[src/rtl/uart_rx.sv]
// UART receiver: synchronised start detection, mid-bit sampling, even parity and stop checks,
// one-entry valid/ready output buffer with sticky parity/framing/overrun flags.
module uart_rx #(
  parameter int SYNC_STAGES = 2
) (
  input  logic        clk_i,
  input  logic        rst_n_i,
  input  logic        rx_i,
  output logic        busy_o,
  input  logic        cfg_en_i,
  input  logic [15:0] cfg_div_i,
  input  logic        cfg_parity_en_i,
  input  logic [1:0]  cfg_bits_i,
  input  logic        cfg_stop_bits_i,
  output logic [7:0]  rx_data_o,
  output logic        rx_valid_o,
  input  logic        rx_ready_i,
  output logic        err_parity_o,
  output logic        err_frame_o,
  output logic        err_overrun_o,
  input  logic        err_clr_i
);

  // state          | meaning
  // IDLE           | waiting for a falling edge on the synchronised line
  // START_BIT      | confirming the start bit at half period
  // DATA           | sampling data bits LSB first
  // PARITY         | sampling the even parity bit
  // STOP_BIT_FIRST | sampling the first stop bit
  // STOP_BIT_LAST  | sampling the second stop bit
  typedef enum logic [2:0] {
    IDLE, START_BIT, DATA, PARITY, STOP_BIT_FIRST, STOP_BIT_LAST
  } state_t;

  state_t state_q, state_d;

  logic [SYNC_STAGES-1:0] sync_q;
  logic        rs, rs_prev_q, fall;
  logic [15:0] cnt_q, cnt_d;
  logic [2:0]  bit_cnt_q, bit_cnt_d;
  logic [2:0]  bit_last;
  logic        par_acc_q, par_acc_d;
  logic [7:0]  shreg_q, shreg_d;
  logic        perr_q, perr_d;
  logic        ferr_q, ferr_d;
  logic        done_q, done_d;
  logic        tick;
  logic        accept;

  assign rs       = sync_q[SYNC_STAGES-1];
  assign fall     = rs_prev_q & ~rs;
  assign tick     = (cnt_q == cfg_div_i);
  assign bit_last = {1'b1, cfg_bits_i};
  assign busy_o   = (state_q != IDLE);

  always_ff @(posedge clk_i or negedge rst_n_i) begin
    if (!rst_n_i) begin
      sync_q    <= '1;
      rs_prev_q <= 1'b1;
    end else begin
      sync_q    <= {sync_q[SYNC_STAGES-2:0], rx_i};
      rs_prev_q <= rs;
    end
  end

  always_ff @(posedge clk_i or negedge rst_n_i) begin
    if (!rst_n_i) begin
      state_q   <= IDLE;
      cnt_q     <= '0;
      bit_cnt_q <= '0;
      par_acc_q <= 1'b0;
      shreg_q   <= '0;
      perr_q    <= 1'b0;
      ferr_q    <= 1'b0;
      done_q    <= 1'b0;
    end else begin
      state_q   <= state_d;
      cnt_q     <= cnt_d;
      bit_cnt_q <= bit_cnt_d;
      par_acc_q <= par_acc_d;
      shreg_q   <= shreg_d;
      perr_q    <= perr_d;
      ferr_q    <= ferr_d;
      done_q    <= done_d;
    end
  end

  always_comb begin
    state_d   = state_q;
    cnt_d     = cnt_q + 16'd1;
    bit_cnt_d = bit_cnt_q;
    par_acc_d = par_acc_q;
    shreg_d   = shreg_q;
    perr_d    = perr_q;
    ferr_d    = ferr_q;
    done_d    = 1'b0;

    case (state_q)
      IDLE: begin
        cnt_d = '0;
        if (fall) state_d = START_BIT;
      end
      START_BIT: begin
        if (cnt_q == (cfg_div_i >> 1)) begin
          cnt_d = '0;
          if (rs) begin
            state_d = IDLE;
          end else begin
            // shift register cleared so bits above the data width read as zero
            state_d   = DATA;
            bit_cnt_d = '0;
            par_acc_d = 1'b0;
            shreg_d   = '0;
            perr_d    = 1'b0;
            ferr_d    = 1'b0;
          end
        end
      end
      DATA: begin
        if (tick) begin
          cnt_d              = '0;
          shreg_d[bit_cnt_q] = rs;
          par_acc_d          = par_acc_q ^ rs;
          if (bit_cnt_q == bit_last)
            state_d = cfg_parity_en_i ? PARITY : STOP_BIT_FIRST;
          else
            bit_cnt_d = bit_cnt_q + 3'd1;
        end
      end
      PARITY: begin
        if (tick) begin
          cnt_d   = '0;
          state_d = STOP_BIT_FIRST;
          if (rs != par_acc_q) perr_d = 1'b1;
        end
      end
      STOP_BIT_FIRST: begin
        if (tick) begin
          cnt_d = '0;
          if (!rs) ferr_d = 1'b1;
          if (cfg_stop_bits_i) begin
            state_d = STOP_BIT_LAST;
          end else begin
            state_d = IDLE;
            done_d  = 1'b1;
          end
        end
      end
      STOP_BIT_LAST: begin
        if (tick) begin
          cnt_d   = '0;
          state_d = IDLE;
          done_d  = 1'b1;
          if (!rs) ferr_d = 1'b1;
        end
      end
      default: state_d = IDLE;
    endcase

    if (!cfg_en_i) begin
      state_d = IDLE;
      cnt_d   = '0;
      done_d  = 1'b0;
    end
  end

  assign accept = ~rx_valid_o | rx_ready_i;

  // Output buffer and sticky flags; a new error in the clear cycle survives.
  always_ff @(posedge clk_i or negedge rst_n_i) begin
    if (!rst_n_i) begin
      rx_data_o     <= '0;
      rx_valid_o    <= 1'b0;
      err_parity_o  <= 1'b0;
      err_frame_o   <= 1'b0;
      err_overrun_o <= 1'b0;
    end else begin
      if (done_q && accept) begin
        rx_data_o  <= shreg_q;
        rx_valid_o <= 1'b1;
      end else if (rx_valid_o && rx_ready_i) begin
        rx_valid_o <= 1'b0;
      end
      err_parity_o  <= (err_parity_o  & ~err_clr_i) | (done_q & accept & perr_q);
      err_frame_o   <= (err_frame_o   & ~err_clr_i) | (done_q & accept & ferr_q);
      err_overrun_o <= (err_overrun_o & ~err_clr_i) | (done_q & ~accept);
    end
  end

endmodule

[config.mk]
export PLATFORM = ihp-sg13g2
export DESIGN_NAME = uart_rx
export DESIGN_NICKNAME = d
export VERILOG_FILES = /design/src/rtl/uart_rx.sv
export SDC_FILE = /design/constraint.sdc
export NUM_CORES = 1
export LEC_CHECK = 0
export ABC_AREA = 1
export BUFFER_PORTS_ARGS = -buffer_cell sg13g2_buf_2
export CAP_MARGIN = 5
export CORE_UTILIZATION = 40
export CTS_CLUSTER_DIAMETER = 80
export DETAILED_ROUTE_END_ITERATION = 16
export HOLD_SLACK_MARGIN = 0.15
export SETUP_SLACK_MARGIN = 0.15
export SLEW_MARGIN = 20
export SYNTH_ARGS = -nofsm -noshare
export SYNTH_HDL_FRONTEND = slang
export SYNTH_SLANG_ARGS = --single-unit
[constraint.sdc]
create_clock -name clk_i -period 1.55 [get_ports clk_i]
set_input_delay 0.155 -clock clk_i [delete_from_list [all_inputs] [get_ports clk_i]]
set_output_delay 0.155 -clock clk_i [all_outputs]
set_load 0.1 [all_outputs]
# Word-level counts from Yosys, hierarchy flattened
# Cells that the tools add are included.
[op_classes]
n_bitwise = 17
n_mux = 45
n_eq_ne = 24
reduce_logical = 16
order_cmp = 2
add_sub_neg = 2
[op_table]
columns = ["op", "n"]
rows = [
  ["16-bit two-way mux", 3],
  ["16-bit case mux with 3 select lines", 1],
  ["3-bit two-way mux", 14],
  ["8-bit two-way mux", 3],
  ["3-bit != test (second input constant)", 7],
  ["3-bit case mux with 6 select lines", 1],
  ["16-bit by 1-bit adder with 16-bit output (second input constant)", 1],
  ["16-bit by 15-bit == test with 1-bit output", 1],
  ["16-bit == test", 1],
  ["8-bit case mux with 2 select lines", 1],
  ["5-bit AND reduction", 3],
  ["1-bit two-way mux", 14],
  ["2-bit != test (second input constant)", 7],
  ["1-bit AND", 8],
  ["8-bit bitwise mux", 1],
  ["1-bit case mux with 2 select lines", 4],
  ["2-bit nonzero test", 4],
  ["7-bit AND reduction", 1],
  ["3-bit by 2-bit == test with 1-bit output (second input constant)", 2],
  ["3-bit == test (second input constant)", 2],
  ["3-bit case mux with 2 select lines", 1],
  ["3-bit by 4-bit < comparator with 1-bit output (second input constant)", 1],
  ["1-bit NOT", 4],
  ["1-bit bitwise OR", 4],
  ["15 further kinds", 17],
]
[word_totals]
in_bits = 26
out_inout_bits = 13
reg_bits = 49
elab_cells = 121

# Logic depth before layout (Yosys ltp)
# Gate-level depths: netlist (run 1).
[logic_depth]
depth_word = 7
ltp_mapped = 14
ltp_nobuf = 13

# Worst setup path after synthesis (run 1)
# OpenSTA, ideal clock, no wires.
[synth_timing]
kind = "flip-flop to flip-flop"
from = "register cnt_q[0]"
to = "register cnt_q[15]"
slack_ps = 205
path_buffers = 0
arrival_ps = 1226
stages_incl_launch_ff = 10
period_less_slack_ps = 1345
required_time_ps = 1431
setup_time_ps = 119
cell_sequence = "dfrbpq_1 -> nand2_2 -> nor3_2 -> nand4_1 -> nor3_2 -> nand4_1 -> nor3_2 -> nand2_2 -> nand2b_1 -> nor2b_2"
[synth_via]
elab_chain_len = 4
word_cells_on_any_way = 7
classes_between = "add/sub: 1; eq/ne: 2; mux: 4"
[synth_lines]
columns = ["element", "line", "source"]
rows = [
  ["start, declared", "39", "logic [15:0] cnt_q, cnt_d;"],
  ["start signal, assigned", "78", "cnt_q <= cnt_d;"],
  ["16-bit by 1-bit adder with 16-bit output, or another cell as far along", "90", "cnt_d = cnt_q + 16'd1;"],
  ["16-bit two-way mux (on tied branches)", "n/a", ""],
  ["16-bit case mux with 3 select lines *", "98", "case (state_q)"],
  ["16-bit two-way mux *", "160", "if (!cfg_en_i) begin"],
  ["via cnt_d[15]", "39", ""],
]
# Mark *: on every way through the listed nets, which the timed path passes. The rest lies on a longest branch.
# A chain may end at the register's enable or synchronous reset.

# Worst setup path after layout (run 1)
[layout_timing]
from = "register cnt_q[11]"
to = "register shreg_q[1]"
[layout_via]
elab_chain_len = 3
word_cells_on_any_way = 5
classes_between = "eq/ne: 4; reduce/logical: 1"
[layout_lines]
columns = ["element", "line", "source"]
rows = [
  ["16-bit by 15-bit == test with 1-bit output or 16-bit == test (tied branches)", "104, 52", ""],
  ["2-bit != test (no line)", "n/a", ""],
  ["4-bit AND reduction (no line) *", "n/a", ""],
  ["end signal, assigned", "81", "shreg_q <= shreg_d;"],
  ["end, declared", "43", "logic [7:0] shreg_q, shreg_d;"],
]
# Mark *: on every way between the ends. The rest lies on a longest branch, timed or not.

==> results of run 1 <==
[critical path, stage by stage (launching register included)]
cell      delay, ns
dfrbpq_1       0.22
inv_1          0.08
a22oi_1        0.09
nand2_1        0.06
nor2_1         0.07
nand2b_1       0.11
nand2b_1       0.12
nand2_1        0.05
nand2_2        0.07
nor2b_2        0.07
buf_2          0.11
buf_8          0.08
o21ai_1        0.06
nand2_1        0.06
o21ai_1        0.04
[layer usage]
layer   up-vias  wire (um)  global-route usage
Metal1     1307          -                   -
Metal2     1041       4510               0.139
Metal3       22       4230              0.0987
Metal4        0        149                   0
Metal5        -          0                   0
[sequential cells by signal (all words and copies together), names as in the netlist]
| name | flops |
|---|---|
| rs_prev_q | 1 |
| perr_q | 1 |
| cnt_q | 16 |
| rx_valid_o | 1 |
| err_overrun_o | 1 |
| bit_cnt_q | 3 |
| done_q | 1 |
| ferr_q | 1 |
| err_frame_o | 1 |
| err_parity_o | 1 |
| shreg_q | 8 |
| state_q | 3 |
| par_acc_q | 1 |
| sync_q | 2 |
| rx_data_o | 8 |
[kinds of logic (layout without fill, tap and decap cells)]
kind of cell           after synthesis  after routing  share of synthesized area
AND/OR/NAND/NOR                    167            167                      0.285
buffers and inverters               59            148                     0.0711
flip-flops                          49             49                      0.490
AO/OA/AOI/OAI                       42             42                     0.0807
XOR/XNOR                            16             16                     0.0474
multiplexers                         7              7                     0.0259
[layout make-up]
type,instances,share of cell area
Clock buffer,9,0.0222
Sequential cell,49,0.411
Multi-Input combinational cell,232,0.379
Clock inverter,7,0.00648
Timing Repair Buffer,79,0.129
Inverter,53,0.0525
[worst max path at each step]
| stage | startpoint | to | slack, ns |
|---|---|---|---|
| after floorplan | cnt_q[0]$_DFF_PN0_ | cnt_q[15]$_DFF_PN0_ | 0.20 |
| after global placement | cnt_q[0]$_DFF_PN0_ | cnt_q[13]$_DFF_PN0_ | 0.07 |
| after detailed placement | cnt_q[0]$_DFF_PN0_ | shreg_q[1]$_DFFE_PN0P_ | 0.05 |
| after CTS | cnt_q[0]$_DFF_PN0_ | shreg_q[1]$_DFFE_PN0P_ | 0.15 |
| after global routing | cnt_q[0]$_DFF_PN0_ | shreg_q[1]$_DFFE_PN0P_ | 0.05 |
| final | cnt_q[11]$_DFF_PN0_ | shreg_q[1]$_DFFE_PN0P_ | 0.14 |
[power breakdown]
| group | internal, mW | switching, mW |
|---|---|---|
| logic | 0.222 | 0.324 |
| clock network | 0.228 | 0.284 |
| registers | 1.77 | 0.0323 |
[cell usage in the layout, fill, tap and decap left out, types with 10 or more instances in the layout]
master / count
buf_1: 25
buf_2: 45
buf_4: 10
dfrbpq_1: 41
inv_1: 53
nand2_1: 46
nand3_1: 11
nor2_1: 45
nor3_1: 19
nor3_2: 10
o21ai_1: 31
[timing repair]
item                       in CTS  in global routing
setup endpoints to repair      29                 31
pin swaps                       0                  7
hold endpoints to repair       11                  0
hold buffers                    5                  0
setup buffers                   3                 12
resized for setup              11                 25
[through the flow]
stage / area (um2) / instances / power [mW] / hold WS (ns)
global placement: 5370 / 393 / 2.26 / 0.185
global route: 5880 / 429 / 2.98 / 0.206
floorplan: 4900 / 340 / 2.11 / 0.184
finish: 5880 / 429 / 2.86 / 0.199
detailed placement: 5370 / 393 / 2.26 / 0.187
CTS: 5670 / 417 / 2.79 / 0.201
==> summary.md, run 1 <==
| Metric | Value |
|---|---|
| DR pass1 iterations | 4 |
| F_max | 709 MHz |
| Final nets | 450 |
| Slew Viols, Final | 0 |
| Leakage Power | 381 nW |
| Fin. Hold Viols | 0 |
| Routability cong. | 0.485 |
| Clock Tree Buf Depth | 2 |
| Max-Cap Viols | 0 |
| Synth Area per Inst | 14.4 um2 |
| CTS buffer count | 9 |
| Area fraction of the dominant cell type after synthesis | 0.490 |
| Crit Path Class | flop to flop |
| Starting density of the core | 0.419 |
| Antenna violations before repair | 0 |
| Largest net degree at the start of global routing | 9 |
| First-pass GRT wire length | 14100 um |
| Setup violators final | 0 |
| Number of diodes | 0 |
| Synth area leader | dfrbpq_1 |
| Drt total wl | 8890 um |
| Final period util | 0.909 |
| Synth Net Count | 366 |
| Mapped Area | 0.00490 mm2 |
| Fin worst setup slack | 0.140 ns |
| Tightest Pin Transition | 0.247 ns |
| IO Pins | 39 |
| Critical Path AT | 1.53 ns |
| Worst reg2reg setup slack | 0.14 ns |
| Synth top area cells | dfrbpq_1 49%, nand2_1 7.3%, nor2_1 7.1% |
| CTS tree | built |
| Port Buf Inserts | 38 |
| CP Max Fanout | 8 |
| Rel. slew slack | 0.901 |
| Grt total ovfl | 0 |
| Post-placement setup slack | 0.0511 ns |
| Die area | 0.0212 mm2 |
| GRT Resource Usage Total | 0.0583 |
| Hold Crit Depth | 0 |
| Iter 0 DRT Violations | 113 |
| Hold_sp | sync_q[0]$_DFF_PN1_ |
| Routed vias | 2370 |
| Primary FF master, synth | dfrbpq_1 |
| Worst Hold End | sync_q[1]$_DFF_PN1_ |
| Max-fanout violation count | 0 |
| R2R Path Start | cnt_q[11]$_DFF_PN0_ |
| # rows | 28 |
| FF-to-FF End | shreg_q[1]$_DFFE_PN0P_ |
| Area Growth Syn to Fin | 20.0% |
| Reg2Reg Depth | 14 |
| Post-synthesis cell count | 340 |
| Filler cells | 732 |
| Post-layout util | 0.503 |
| Vias in the first global route | 2415 |
| Share of cells above drive strength 1 | 0.221 |
| Unrepaired setup endpoints after global routing | yes |
| Skew final | 0.00691 ns |
| Clock latency on the worst-skew pair | 0.24 ns |
| Clock slew at reported path FFs | 0.05 ns |
| Seq/Total Area, Yosys | 0.490 |
| Min Tclk post-route | 1.41 ns |
| Worst min-delay path class | flop to flop |
| Via density | 5.52 |
| Multi-input gate area | 0.00223 mm2 |
| Post-DP HPWL | 6870 um |
| Peak VDD IR | 9090 uV |
| Die width | 146 um |
| Clock Root Buffer | buf_4 |
| Status | finished, final reports clean |
| Die height | 146 um |
| WP data required | 1.67 ns |
| Synth warn | 1 |
| Count leader, synth | inv_1 |
| # DRC | 0 |
| Tap Cells | 0 |
| Number of synthesized register bits | 49 |
| Core area | 0.0117 mm2 |
| Setup crit start kind | flop |
| Pwr Density | 486 mW/mm2 |
| H-tree levels | 3 |
| Post-route setup TNS | 0 ns |
| Synth unique cells | 25 |
| Worst Setup End Kind | flop |
| Post-synth top cells | 50 x inv_1, 49 x dfrbpq_1, 49 x nand2_1 |
| Seq. cell area | 0.00241 mm2 |
| Clk sink count | 49 |
| Number of antenna-violating nets in the routed design | 0 |
| Wire per inst | 20.7 um |
Note: power is estimated with default switching activity, not from simulation.
==> inputs of run 2 (changes only) <==
--- a/config.mk
+++ b/config.mk
@@ -5,10 +5,10 @@
 export SDC_FILE = /design/constraint.sdc
 export NUM_CORES = 1
 export LEC_CHECK = 0
-export ABC_AREA = 1
+export ABC_AREA = 0
 export BUFFER_PORTS_ARGS = -buffer_cell sg13g2_buf_2
 export CAP_MARGIN = 5
-export CORE_UTILIZATION = 40
+export CORE_UTILIZATION = 42
 export CTS_CLUSTER_DIAMETER = 80
 export DETAILED_ROUTE_END_ITERATION = 16
 export HOLD_SLACK_MARGIN = 0.15
==> run 2 against run 1 <==
  * Final cell count decreased by 13%
  * Sequential share of layout area grew 0.19 points
  * Design area barely moved
  * Clock-buffer cell count unchanged
  * Utilization rose by 0.39 points
  * Clock power hardly changed
  * Maximum frequency is 4.6% higher
  * Global-route usage up 0.11 points
  * Via count is 5.4% lower
  * Synthesized cell count down 16%
  * First-iteration DRC count increased by 9.7%
  * Critical endpoint is now cnt_q[3]$_DFF_PN0_
  * Largest cell class unchanged
  * Highest routed layer unchanged
==> summary.md, run 2 <==
| Metric | Value |
|---|---|
| Number of antenna-violating nets in the routed design | 0 (unchanged) |
| Worst reg2reg setup slack | 0.20 ns (+0.06 ns) |
| Clk sink count | 49 (unchanged) |
| Power share of the combinational group | 0.057 (-0.134) |
| Via density | 6.03 (+9.1%) |
| Seq/Total Area, Yosys | 0.475 (-0.0155) |
| Critical Path AT | 1.47 ns (-0.06 ns) |
| Die area | 0.0210 mm2 (-1.3%) |
| H-tree levels | 3 (unchanged) |
| R2R Path Start | cnt_q[8]$_DFF_PN0_ |
| CTS tree | built |
| Antenna violations before repair | 0 (unchanged) |
| Largest net degree at the start of global routing | 9 (unchanged) |
| Slew Viols, Final | 0 (unchanged) |
| Switching power | 370 uW (-42%) |
| Filler cells | 673 (-8.1%) |
| Post-layout util | 0.507 (+0.00394) |
| Worst Setup End Kind | flop |
| Max FFs per register | 16 (unchanged) |
| Grt total ovfl | 0 (unchanged) |
| # DRC | 0 (unchanged) |
| Worst path depth | 7 (-7) |
| CP top delay family | simple AND/OR/NAND/NOR gates |
| CP Max Fanout | 8 (unchanged) |
| Area fraction of the dominant cell type after synthesis | 0.475 (-0.0155) |
| Most frequent cells in the layout | 45 x buf_2, 36 x dfrbpq_1, 30 x buf_1, 27 x xor2_1, 24 x inv_1 |
| Tightest Pin Transition | 0.265 ns (+0.0174 ns) |
| Number of synthesized register bits | 49 (unchanged) |
| Synth top area cells | dfrbpq_1 47%, xor2_1 7.7%, xnor2_1 6.3% |
| Clock latency on the worst-skew pair | 0.24 ns (about the same) |
| Synth Area per Inst | 17.7 um2 (+23%) |
| Metal3 Wirelength | 3920 um (-7.4%) |
| Tap Cells | 0 (unchanged) |
| Pwr Density | 401 mW/mm2 (-17%) |
| Hold_sp | sync_q[0]$_DFF_PN1_ |
| WP data required | 1.67 ns (about the same) |
| First-pass GRT wire length | 14200 um (about the same) |
| Post-synth top cells | 49 x dfrbpq_1, 27 x xor2_1, 22 x a21oi_1, 22 x xnor2_1, 21 x o21ai_1 |
| Post-route setup TNS | 0 ns (unchanged) |
| F_max | 742 MHz (+4.6%) |
| Worst min-delay path class | flop to flop |
| Area Growth Syn to Fin | 16.1% |
| Unrepaired setup endpoints after global routing | yes |
| Setup violators final | 0 (unchanged) |
| GRT Resource Usage Total | 0.0594 (+0.00111) |
| Synth area leader | dfrbpq_1 |
| Largest Register | cnt_q |
| Total power | 2.36 mW (-18%) |
| Drt total wl | 8990 um (+1.2%) |
| Crit-path max cell delay | 0.22 ns (about the same) |
| Final period util | 0.870 (-0.0397) |
| FF-to-FF End | cnt_q[3]$_DFF_PN0_ |
| Largest regs | cnt_q (16), rx_data_o (8), shreg_q (8) |
| Max-Cap Viols | 0 (unchanged) |
| Min Tclk post-route | 1.35 ns (-0.0615 ns) |
| Metal4 wire len | 225 um (+51%) |
| Commonest non-fill, non-tap cell in the layout | buf_2 |
| Clk network pwr share | 0.218 (+0.039) |
| Vias in the first global route | 2271 (-6.0%) |
| DR pass1 iterations | 4 (unchanged) |
| Placed instance count | 337 (-14%) |
| Most common cell on crit path | nor4_2 |
| Count leader, synth | dfrbpq_1 |
| Layout Cells excl Fill | 372 (-13%) |
| Sw Share | 0.157 (-0.0672) |
| Share of cells above drive strength 1 | 0.269 (+0.0474) |
| Iter 0 DRT Violations | 124 (+9.7%) |
| Seq. cell area | 0.00242 mm2 (+0.38%) |
| Post-synthesis cell count | 285 (-16%) |
| Synth Net Count | 311 (-15%) |
| Clock slew at reported path FFs | 0.05 ns (about the same) |
| Routed vias | 2243 (-5.4%) |
| Status | finished, final reports clean |
| Number of diodes | 0 (unchanged) |
| Die width | 145 um (-0.63%) |
| Routability cong. | 0.499 (+2.8%) |
| IO Pins | 39 (unchanged) |
| Rel. slew slack | 0.894 (-0.00695) |
| Wire per inst | 24.2 um (+17%) |
| Port Buf Inserts | 38 (unchanged) |
| # rows | 28 (unchanged) |
| Worst Hold End | sync_q[1]$_DFF_PN1_ |
| Peak VDD IR | 3000 uV (-67%) |
| CTS buffer count | 9 (unchanged) |
| Primary FF master, synth | dfrbpq_1 |
| Fin. Hold Viols | 0 (unchanged) |
| Skew final | 0.00659 ns (-0.000313 ns) |
| Setup crit start kind | flop |
| Final nets | 393 (-13%) |
| Mapped Area | 0.00506 mm2 (+3.3%) |
| Crit Path Class | flop to flop |
| Worst-path cell chain | xor2_1 -> or4_1 -> nor4_2 -> nor4_2 -> a221oi_1 -> buf_2 -> nor2_1 |
| Reg2Reg Depth | 7 (-7) |
| Starting density of the core | 0.437 (+0.0175) |
| Max-fanout violation count | 0 (unchanged) |
| Post-DP HPWL | 6740 um (-1.9%) |
| CP max stage cell | dfrbpq_2 |
| Worst hold slack | 0.198 ns (-0.000785 ns) |
| Leakage Power | 383 nW (+0.66%) |
| Core area | 0.0116 mm2 (-0.87%) |
| Crit path buf inv count | 1 (-2) |
| Synth unique cells | 31 (+24%) |
| Synth warn | 1 (unchanged) |
| Hold Crit Depth | 0 (unchanged) |
| Multi-input gate area | 0.00241 mm2 (+8.1%) |
| Clock Tree Buf Depth | 2 (unchanged) |
| P_int | 1.99 mW (-10%) |
| Die height | 145 um (-0.63%) |
| WL Metal2 | 4850 um (+7.7%) |
| Clock Root Buffer | buf_4 |
| Share of power burned in registers | 0.725 (+0.095) |
-- run 2: cell families after synthesis --
| logic type | count (synthesis) | share of synthesized area |
|---|---|---|
| XOR/XNOR | 49 | 0.141 |
| flip-flops | 49 | 0.475 |
| multiplexers | 8 | 0.0287 |
| AO/OA/AOI/OAI | 50 | 0.0947 |
| AND/OR/NAND/NOR | 99 | 0.201 |
| buffers and inverters | 30 | 0.0603 |
-- run 2: worst reg2reg max path: stages, from the launching register on --
cell and delay [ns]:
dfrbpq_2 0.22, xor2_1 0.11, or4_1 0.20, nor4_2 0.18, nor4_2 0.09, a221oi_1 0.19
buf_2 0.19, nor2_1 0.06
-- run 2: what timing repair did --
action | 4_1_cts | 5_1_grt
setup buffers | 1 | 12
hold endpoints to repair | 8 | 3
gates resized for setup | 6 | 26
pin swaps | 1 | 11
setup endpoints to repair | 25 | 31
hold buffers | 5 | 1
-- run 2: cell type report --
type / count / area share
sequential: 49 / 0.413
multi-input combinational: 206 / 0.411
timing repair buffer: 84 / 0.132
clock buffer: 9 / 0.0222
inverter: 17 / 0.0158
clock inverter: 7 / 0.00649
-- run 2: power groups by stage --
| stage | registers [mW] | clock network (mW) | logic, mW |
|---|---|---|---|
| finish | 1.71 | 0.513 | 0.135 |
| global route | 1.70 | 0.585 | 0.149 |
| CTS | 1.70 | 0.532 | 0.132 |
| detailed placement | 1.73 | 0 | 0.122 |
| global placement | 1.73 | 0 | 0.122 |
| floorplan | 1.73 | 0 | 0.0664 |
-- run 2: metrics by stage --
stage,setup WS [ns],instance area [um2]
after global routing,0.110,5870
after CTS,0.166,5680
after global placement,0.104,5390
after floorplan,0.218,5060
final,0.202,5870
after detailed placement,0.0907,5390
-- run 2: how the worst max path moves through the flow --
stage | start | to | slack, ns
after floorplan | cnt_q[2]$_DFF_PN0_ | cnt_q[13]$_DFF_PN0_ | 0.22
after global placement | cnt_q[8]$_DFF_PN0_ | shreg_q[7]$_DFFE_PN0P_ | 0.10
after detailed placement | cnt_q[8]$_DFF_PN0_ | shreg_q[5]$_DFFE_PN0P_ | 0.09
after CTS | cnt_q[11]$_DFF_PN0_ | cnt_q[15]$_DFF_PN0_ | 0.17
after global routing | cnt_q[2]$_DFF_PN0_ | shreg_q[3]$_DFFE_PN0P_ | 0.11
final | cnt_q[8]$_DFF_PN0_ | cnt_q[3]$_DFF_PN0_ | 0.20
-- run 2: per-layer routing --
metal / track usage / vias up / share of wire
Metal1: - / 1191 / -
Metal2: 0.152 / 1010 / 0.54
Metal3: 0.0931 / 42 / 0.44
Metal4: 0 / 0 / 0.025
Metal5: 0 / - / 0
==> inputs of run 3 (changes only) <==
--- a/config.mk
+++ b/config.mk
@@ -6,11 +6,11 @@
 export NUM_CORES = 1
 export LEC_CHECK = 0
 export ABC_AREA = 0
-export BUFFER_PORTS_ARGS = -buffer_cell sg13g2_buf_2
 export CAP_MARGIN = 5
 export CORE_UTILIZATION = 42
 export CTS_CLUSTER_DIAMETER = 80
 export DETAILED_ROUTE_END_ITERATION = 16
+export DONT_BUFFER_PORTS = 1
 export HOLD_SLACK_MARGIN = 0.15
 export SETUP_SLACK_MARGIN = 0.15
 export SLEW_MARGIN = 20
==> run 3 against run 2 <==
  * The run now ends with fanout limit unresolved
  * Via count down 2.9%
  * Sequential share of layout area up 1.7 points
  * Clock skew about the same
  * Design area down 4.1%
  * Register-to-register slack worse by 0.03 ns
  * Die area unchanged
  * Maximum frequency down 2.3%
  * Largest cell class unchanged
==> summary.md, run 3 (synthesis results as in run 2) <==
| Metric | Value |
|---|---|
| Largest regs | cnt_q (16), rx_data_o (8), shreg_q (8) |
| Routed vias | 2179 (-2.9%) |
| Share of power burned in registers | 0.729 (+0.004) |
| Clock latency on the worst-skew pair | 0.24 ns (about the same) |
| DR pass1 iterations | 4 (unchanged) |
| F_max | 725 MHz (-2.3%) |
| Unrepaired setup endpoints after global routing | yes |
| Hold Crit Depth | 4 (+4) |
| Final period util | 0.890 (+0.0203) |
| Crit Path Class | flop to flop |
| Hold_sp | cfg_parity_en_i |
| Fin. Hold Viols | 0 (unchanged) |
| Rel. slew slack | 0.827 (-0.0680) |
| WP data required | 1.68 ns (about the same) |
| Number of antenna-violating nets in the routed design | 0 (unchanged) |
| Drt total wl | 8610 um (-4.2%) |
| Power share of the combinational group | 0.048 (-0.009) |
| Worst Hold End | state_q[0]$_DFFE_PN0P_ |
| # rows | 28 (unchanged) |
| Clk sink count | 49 (unchanged) |
| Min Tclk post-route | 1.38 ns (+0.0315 ns) |
| Setup crit start kind | flop |
| GRT Resource Usage Total | 0.0575 (-0.00193) |
| Post-layout util | 0.486 (-0.0207) |
| Final nets | 360 (-8.4%) |
| First-pass GRT wire length | 13700 um (-3.3%) |
| CTS tree | built |
| Wire per inst | 25.4 um (+5.1%) |
| Filler cells | 674 (+0.15%) |
| Most frequent cells in the layout | 38 x dfrbpq_1, 33 x buf_1, 27 x xor2_1, 24 x inv_1, 22 x xnor2_1 |
| Clock Tree Buf Depth | 2 (unchanged) |
| Largest Register | cnt_q |
| Die height | 145 um (unchanged) |
| Pwr Density | 416 mW/mm2 (+3.7%) |
| Leakage Power | 398 nW (+4.0%) |
| FF-to-FF End | cnt_q[5]$_DFF_PN0_ |
| Tap Cells | 0 (unchanged) |
| Failing checks | fanout limit |
| Seq. cell area | 0.00242 mm2 (-0.15%) |
| Die area | 0.0210 mm2 (unchanged) |
| Worst Setup End Kind | flop |
| Largest net degree at the start of global routing | 50 (+41) |
| Sw Share | 0.156 (-0.00104) |
| Worst reg2reg setup slack | 0.17 ns (-0.03 ns) |
| Peak VDD IR | 4410 uV (+47%) |
| Slew Viols, Final | 0 (unchanged) |
| P_int | 1.98 mW (-0.44%) |
| Core area | 0.0116 mm2 (unchanged) |
| Post-DP HPWL | 6150 um (-8.8%) |
| Area Growth Syn to Fin | 11.4% |
| Clock slew at reported path FFs | 0.05 ns (about the same) |
| Antenna violations before repair | 0 (unchanged) |
| Port Buf Inserts | 0 (-100%) |
| Status | finished with violations |
| Switching power | 366 uW (-1.2%) |
| Commonest non-fill, non-tap cell in the layout | dfrbpq_1 |
| Worst hold slack | 0.171 ns (-0.0272 ns) |
| # DRC | 0 (unchanged) |
| Number of diodes | 0 (unchanged) |
| Routability cong. | 0.501 (+0.38%) |
| Reg2Reg Depth | 9 (+2) |
| Via density | 6.43 (+6.6%) |
| Starting density of the core | 0.437 (unchanged) |
| Die width | 145 um (unchanged) |
| Setup violators final | 0 (unchanged) |
| CTS buffer count | 9 (unchanged) |
| CP Max Fanout | 8 (unchanged) |
| Share of cells above drive strength 1 | 0.174 (-0.0948) |
| R2R Path Start | cnt_q[6]$_DFF_PN0_ |
| Multi-input gate area | 0.00240 mm2 (-0.53%) |
| Iter 0 DRT Violations | 78 (-37%) |
| Post-route setup TNS | 0 ns (unchanged) |
| Tightest Pin Transition | 0.435 ns (+0.170 ns) |
| Vias in the first global route | 2190 (-3.6%) |
| Clock Root Buffer | buf_4 |
| Clk network pwr share | 0.223 (+0.005) |
| IO Pins | 39 (unchanged) |
| H-tree levels | 3 (unchanged) |
| Skew final | 0.00627 ns (-0.000326 ns) |
| Max FFs per register | 16 (unchanged) |
| Worst min-delay path class | input port to flop |
| Max-Cap Viols | 0 (unchanged) |
| Critical Path AT | 1.51 ns (+0.04 ns) |
| Max-fanout violation count | 1 (+1) |
| Grt total ovfl | 0 (unchanged) |
[run 3: cell count changes in the layout (fill, tap and decap cells not counted), sizes merged]
cell / delta
buf: -34
dlygate4sd3: +1
[run 3: cell type report]
cell class | count | area share
repair buffers | 51 | 0.0982
inverters | 17 | 0.0164
flip-flops and latches | 49 | 0.430
multi-input cells | 206 | 0.426
clock buffers | 9 | 0.0232
clock inverters | 7 | 0.00676
[run 3: worst max-delay path by stage]
stage | startpoint | to | slack [ns] | cells after the start
6_report | cnt_q[6]$_DFF_PN0_ | cnt_q[5]$_DFF_PN0_ | 0.17 | 9
5_1_grt | cnt_q[6]$_DFF_PN0_ | cnt_q[2]$_DFF_PN0_ | 0.06 | 9
4_1_cts | cnt_q[14]$_DFF_PN0_ | cnt_q[4]$_DFF_PN0_ | 0.15 | 8
3_5_place_dp | cnt_q[6]$_DFF_PN0_ | cnt_q[2]$_DFF_PN0_ | 0.09 | 8
3_3_place_gp | cnt_q[6]$_DFF_PN0_ | cnt_q[4]$_DFF_PN0_ | 0.09 | 8
2_1_floorplan | cnt_q[2]$_DFF_PN0_ | cnt_q[13]$_DFF_PN0_ | 0.22 | 9
[run 3: timing repair]
item | 4_1_cts | 5_1_grt
pin swaps | 2 | 25
setup endpoints to repair | 23 | 31
resized for setup | 6 | 25
hold buffers | 6 | 2
hold endpoints to repair | 58 | 49
setup buffers | 1 | 9
[run 3: stage by stage]
stage | instance area (um2) | power [mW] | worst slack (ns) | instances
after detailed placement | 5100 | 1.80 | 0.0925 | 305
after global routing | 5630 | 2.41 | 0.0622 | 339
final | 5630 | 2.34 | 0.170 | 339
after CTS | 5410 | 2.33 | 0.151 | 328
after global placement | 5100 | 1.80 | 0.0930 | 305
after floorplan | 5060 | 1.79 | 0.218 | 285
[run 3: worst max-delay path, stage by stage (launching register included)]
cell and delay (ns):
dfrbpq_2 0.22, xor2_1 0.11, nor4_2 0.19, nand4_1 0.17
buf_1 0.10, and3_1 0.08, a221oi_1 0.12, buf_2 0.15
buf_8 0.10, nor2_1 0.04
[run 3: routing by layer]
metal | GRT usage | vias to the layer above | wire (um)
Metal5 | 0 | - | 0
Metal4 | 0 | 0 | 193
Metal1 | - | 1127 | -
Metal2 | 0.140 | 1010 | 4460
Metal3 | 0.0949 | 42 | 3960
[run 3: power by group through the flow]
stage               registers (mW)  logic (mW)  clock network [mW]
floorplan                     1.73      0.0664                   0
global placement              1.73      0.0715                   0
detailed placement            1.73      0.0720                   0
CTS                           1.71      0.0874               0.539
global route                  1.71       0.124               0.581
finish                        1.71       0.113               0.522
